## config.mk

```make
export PLATFORM = asap7
export DESIGN_NAME = iq_pair_shifter
export DESIGN_NICKNAME = d
export VERILOG_FILES = /design/src/rtl/iq_pair_shifter.sv
export SDC_FILE = /design/constraint.sdc
export NUM_CORES = 2
export LEC_CHECK = 0
export ABC_AREA = 1
export BUFFER_PORTS_ARGS = -buffer_cell BUFx4_ASAP7_75t_R
export CAP_MARGIN = 20
export CORE_UTILIZATION = 40
export CORNER = TC
export DETAILED_ROUTE_END_ITERATION = 10
export PLACE_DENSITY = 0.62
export SYNTH_ARGS = -nofsm -noshare
export SYNTH_HDL_FRONTEND = slang
export SYNTH_SLANG_ARGS = --single-unit
```

## constraint.sdc

```tcl
# times in ps, capacitances in fF
create_clock -name M100CLK -period 1520 [get_ports M100CLK]
set_input_delay 304 -clock M100CLK [delete_from_list [all_inputs] [get_ports M100CLK]]
set_output_delay 304 -clock M100CLK [all_outputs]
set_load 10 [all_outputs]
```

## src/rtl/iq_pair_shifter.sv

```systemverilog
// Pairs interleaved ADC samples into I/Q words and applies out = I*cos - Q*sin (IQ_IMAGE_OUT_EN adds out_image = I*sin + Q*cos).
// Latency: 3 cycles from the pair-completing edge to the one-cycle out_valid strobe; one pair per two valid samples.
// Backpressure: none; the pipeline never stalls and downstream must accept every strobe.
module iq_pair_shifter #(
    parameter int DATA_W     = 16,
    parameter int TRIG_W     = 17,
    parameter int OUT_W      = 32,
    parameter int Q_FIRST    = 1,
    parameter int OFFSET_IN  = 1,
    parameter int OFFSET_OUT = 1
) (
    input  logic              M100CLK,
    input  logic              reset,
    input  logic [DATA_W-1:0] in_data,
    input  logic              in_valid,
    input  logic              in_sync,
    input  logic [TRIG_W-1:0] cos_in,
    input  logic [TRIG_W-1:0] sin_in,
    output logic [OUT_W-1:0]  out_data,
`ifdef IQ_IMAGE_OUT_EN
    output logic [OUT_W-1:0]  out_image,
`endif
    output logic              out_valid,
    output logic [15:0]       slip_count,
    output logic              busy
);
    localparam int PROD_W = DATA_W + TRIG_W;
    localparam int SUM_W  = PROD_W + 1;
    localparam int SHIFT  = SUM_W - OUT_W;
    localparam logic [DATA_W-1:0] IN_FLIP  = (OFFSET_IN != 0)  ? {1'b1, {(DATA_W-1){1'b0}}} : '0;
    localparam logic [OUT_W-1:0]  OUT_FLIP = (OFFSET_OUT != 0) ? {1'b1, {(OUT_W-1){1'b0}}}  : '0;

    typedef enum logic {ST_FIRST, ST_SECOND} state_t;

    state_t                   state_q;
    logic                     run_q;
    logic                     accept_d;
    logic [DATA_W-1:0]        samp_d;
    logic [DATA_W-1:0]        first_q;
    logic [15:0]              slip_q;
    logic                     v0_q, v1_q, v2_q, out_valid_q;
    logic signed [DATA_W-1:0] i0_q, q0_q;
    logic signed [TRIG_W-1:0] cos0_q, sin0_q;
    logic signed [PROD_W-1:0] p_ic_q, p_qs_q;
    logic signed [SUM_W-1:0]  s_q, s_d;
    logic [OUT_W-1:0]         out_data_q;
`ifdef IQ_IMAGE_OUT_EN
    logic signed [PROD_W-1:0] p_is_q, p_qc_q;
    logic signed [SUM_W-1:0]  im_q, im_d;
    logic [OUT_W-1:0]         out_image_q;
`endif

    assign samp_d   = in_data ^ IN_FLIP;
    assign accept_d = in_valid & run_q;

    // Single-flop release gate: nothing is accepted on the first edge after reset deasserts.
    always_ff @(posedge M100CLK or negedge reset) begin
        if (!reset) begin
            run_q <= 1'b0;
        end else begin
            run_q <= 1'b1;
        end
    end

    // Pairing FSM; also loads pipeline stage 0 on the pair-completing edge.
    always_ff @(posedge M100CLK or negedge reset) begin
        if (!reset) begin
            state_q <= ST_FIRST;
            first_q <= '0;
            slip_q  <= '0;
            v0_q    <= 1'b0;
            i0_q    <= '0;
            q0_q    <= '0;
            cos0_q  <= '0;
            sin0_q  <= '0;
        end else begin
            v0_q <= 1'b0;
            if (accept_d) begin
                case (state_q)
                    ST_FIRST: begin
                        first_q <= samp_d;
                        state_q <= ST_SECOND;
                    end
                    ST_SECOND: begin
                        if (in_sync) begin
                            first_q <= samp_d;
                            if (slip_q != 16'hFFFF) begin
                                slip_q <= slip_q + 16'd1;
                            end
                        end else begin
                            v0_q    <= 1'b1;
                            cos0_q  <= cos_in;
                            sin0_q  <= sin_in;
                            state_q <= ST_FIRST;
                            if (Q_FIRST != 0) begin
                                q0_q <= first_q;
                                i0_q <= samp_d;
                            end else begin
                                i0_q <= first_q;
                                q0_q <= samp_d;
                            end
                        end
                    end
                    default: state_q <= ST_FIRST;
                endcase
            end
        end
    end

    assign s_d = SUM_W'(p_ic_q) - SUM_W'(p_qs_q);
`ifdef IQ_IMAGE_OUT_EN
    assign im_d = SUM_W'(p_is_q) + SUM_W'(p_qc_q);
`endif

    always_ff @(posedge M100CLK or negedge reset) begin
        if (!reset) begin
            v1_q        <= 1'b0;
            v2_q        <= 1'b0;
            out_valid_q <= 1'b0;
            p_ic_q      <= '0;
            p_qs_q      <= '0;
            s_q         <= '0;
            out_data_q  <= '0;
`ifdef IQ_IMAGE_OUT_EN
            p_is_q      <= '0;
            p_qc_q      <= '0;
            im_q        <= '0;
            out_image_q <= '0;
`endif
        end else begin
            v1_q        <= v0_q;
            v2_q        <= v1_q;
            out_valid_q <= v2_q;
            if (v0_q) begin
                p_ic_q <= PROD_W'(i0_q) * PROD_W'(cos0_q);
                p_qs_q <= PROD_W'(q0_q) * PROD_W'(sin0_q);
`ifdef IQ_IMAGE_OUT_EN
                p_is_q <= PROD_W'(i0_q) * PROD_W'(sin0_q);
                p_qc_q <= PROD_W'(q0_q) * PROD_W'(cos0_q);
`endif
            end
            if (v1_q) begin
                s_q <= s_d;
`ifdef IQ_IMAGE_OUT_EN
                im_q <= im_d;
`endif
            end
            // Arithmetic shift keeps the top OUT_W bits, rounding toward -inf.
            if (v2_q) begin
                out_data_q <= OUT_W'(s_q >>> SHIFT) ^ OUT_FLIP;
`ifdef IQ_IMAGE_OUT_EN
                out_image_q <= OUT_W'(im_q >>> SHIFT) ^ OUT_FLIP;
`endif
            end
        end
    end

    assign out_data   = out_data_q;
    assign out_valid  = out_valid_q;
    assign slip_count = slip_q;
    assign busy       = v0_q | v1_q | v2_q | out_valid_q;
`ifdef IQ_IMAGE_OUT_EN
    assign out_image  = out_image_q;
`endif

endmodule

```

==> impl_metrics.json <==
{
  "die_x_um": 36.0,
  "drt-m2-wl_mm": 3.97,
  "cts_buffers": 17,
  "clk_pin_slew_ps": 17,
  "root_buffer": "BUFx8",
  "routed_via_density": 6.52,
  "ant_nets": 0,
  "drv_cap": 0,
  "cp.depth": 20,
  "die_area_sq_um": 1300,
  "start_util_pct": 40.4,
  "post-cts-setup-buffer-count": 0,
  "portBuffers": 103,
  "ys_ff_latch": 234,
  "holdWs_ps": 59.5,
  "grt_max_degree": 134,
  "critPathMaxStageDelay_ps": 135,
  "dp_cells": 4492,
  "coreArea_sq_um": 1150,
  "final_common_cell": "INVx1",
  "cp-endpoint": "p_ic_q[32]",
  "ys_seq_area_share_pct": 19.2,
  "crit_slowest_cell": "DFFASRHQNx1",
  "rows": 125,
  "hold_path_class": "register to register",
  "cts_max_path_buffers": 3,
  "setup_viol": 0,
  "cp-end-kind": "register",
  "synthDistinctLibCells": 40,
  "path_cells": "NOR2x1 > XOR2x2 > XOR2x2 > AO21x1 > INVx1 > FAx1 > INVx1 > FAx1 > FAx1 > INVx1 > FAx1 > XOR2x2 > AND2x2 > AO221x1 > AO21x1 > AOI21x1 > INVx1 > OAI21x1 > NAND2x1 > AOI21x1",
  "htreeDepth": 1,
  "r2r_end": "p_ic_q[32]",
  "fin_setup_tns_ps": 0,
  "drc": 0,
  "slew_violations": 0,
  "reg2reg_depth": 20,
  "clock_latency_ps": 91,
  "cts.sinks": 234,
  "crit_buf_inv": 4,
  "r2r-start": "cos0_q[16]",
  "cp.required_ps": 1585,
  "rrSetupSlack_ps": 500,
  "fp.dieH_um": 36.0,
  "grt_usage_pct": 8.66,
  "crit_family": "adder cells",
  "finalCriticalPeriod_ps": 1020,
  "status": "finished clean",
  "syn_area_sq_um": 463,
  "gp_congestion": 0.592,
  "worst_pin_slew_ps": 273,
  "layoutNonFillerInstCount": 4522,
  "grt.overflow.total": 0,
  "drt_iter0_drc": 907,
  "cts_tree": "done",
  "max_slew_margin_pct": 14.6,
  "synthCells": 3987,
  "area_delta_synth_final_pct": 5.81,
  "wl_m3_mm": 4.07,
  "synth_warnings": 1,
  "postCtsResizedCells": 0,
  "finalCritPeriodShare_pct": 67.1,
  "hold_viol": 0,
  "cp.arrival_ps": 1084,
  "wl_per_cell_um": 2.02,
  "worstHoldStart": "p_qs_q[0]",
  "drive_above_1_share_pct": 18.3,
  "dp_hpwl_mm": 7.67,
  "rsz0062_at_grt": "no",
  "num_antenna_cells": 0,
  "utilization_pct": 42.7,
  "grt_pass1_vias": 27100,
  "routed_wl_mm": 9.13,
  "hold_buffers": 0,
  "crit_fanout": 17,
  "nets": 4745,
  "skew_ps": 10.1,
  "crit_start": "cos0_q[16]",
  "worstSetupPathType": "register to register",
  "route.vias.total": 29500,
  "wl_m4_mm": 1.02,
  "max_freq_ghz": 0.981,
  "pin_count": 104,
  "layout_common_cells": "INVx1, NOR2x1, FAx1, AO21x1, XOR2x2",
  "grt_pass1_wl_mm": 14.8,
  "cp-start-kind": "register",
  "synth.avg_cell_area_sq_um": 0.116,
  "drt-pass1-iter-count": 4
}
-- logic make-up after synthesis --
kind of cell / synth area share (%)
AOI/OAI and AO/OA: 11.5
DFF: 19.2
other: 0.00944
buffers and inverters: 12.6
xor gates and xnor gates: 12.1
and+or+nand+nor: 22.4
adders and majority gates: 22.2
-- metal layers --
layer / up-vias / GRT usage [%] / part of all wire, %
M3: 1722 / 15.5 / 45
M4: 48 / 1.93 / 11
M6: 0 / 0 / 0
M5: 0 / 0.479 / 0.72
M7: - / 0 / 0
M1: 10700 / - / -
M2: 17100 / 24.7 / 43
-- flip-flops by register name (all words and copies together) (netlist names), 16 cells and up --
name	cells
p_ic_q	33
first_q	16
i0_q	16
sin0_q	17
p_qs_q	33
cos0_q	17
slip_count	16
q0_q	16
out_data	32
s_q	32
-- worst min-delay path by stage --
stage / to / slack [ps] / cells after the start
finish: p_qs_q[0] / 60 / 1
global route: p_qs_q[0] / 60 / 1
CTS: p_ic_q[1] / 59 / 1
detailed placement: slip_count[4] / 59 / 1
global placement: p_qs_q[0] / 59 / 1
floorplan: s_q[8] / 56 / 1
-- synthesized netlist by cell type --
cell         instances  area share (%)
NOR3x1               4            0.14
OA21x2              12            0.26
XOR2x2             271             9.4
XNOR2x2             64             2.2
AND4x1               1           0.022
AOI221x1             6            0.26
OAI22x1              4            0.13
OR3x1               13            0.25
NAND3x1              8            0.28
OAI21x1             77             1.9
MAJx2               15            0.43
NAND2x1             89             1.7
INVx3                1           0.016
AO21x2               3           0.066
BUFx3                9            0.17
XNOR2x1              6            0.23
AOI21x1             82             2.1
AO32x1              16            0.40
INVx1             1007             9.5
FAx1               493              22
OR4x1                1           0.022
OR2x2               10            0.19
AND2x2             208             3.9
XOR2x1               7            0.26
OR5x1                1           0.025
NOR2x2               4            0.13
AO221x1             10            0.31
AO22x1               8            0.23
NAND2x2              1           0.031
BUFx4f               3           0.076
INVx4                1           0.019
NOR2x1             791              15
TIEHIx1              1          0.0094
BUFx6f               4            0.13
AO21x1             301             5.7
DFFASRHQNx1        234              19
INVx2                2           0.025
AOI22x1              5            0.16
BUFx2              171             2.7
AND3x1              43            0.81
-- stage by stage --
stage | setup slack, ps | cell area, sq um
finish | 500 | 490
detailed placement | 499 | 483
global placement | 508 | 483
global route | 451 | 490
floorplan | 649 | 473
CTS | 496 | 490
-- cell type report --
class / count / area [sq um]
Tie cell: 235 / 10.3
Clock inverter: 9 / 1.50
Fill cell: 6040 / 656
Sequential cell: 234 / 88.7
Inverter: 1011 / 44.4
Multi-Input combinational cell: 2554 / 316
Clock buffer: 21 / 5.77
Timing Repair Buffer: 145 / 14.4
Tap cell: 313 / 9.13
Power is left out: the tool's default activity adds up to more than one toggle a clock period on the data nets, which glitch-free logic cannot reach.
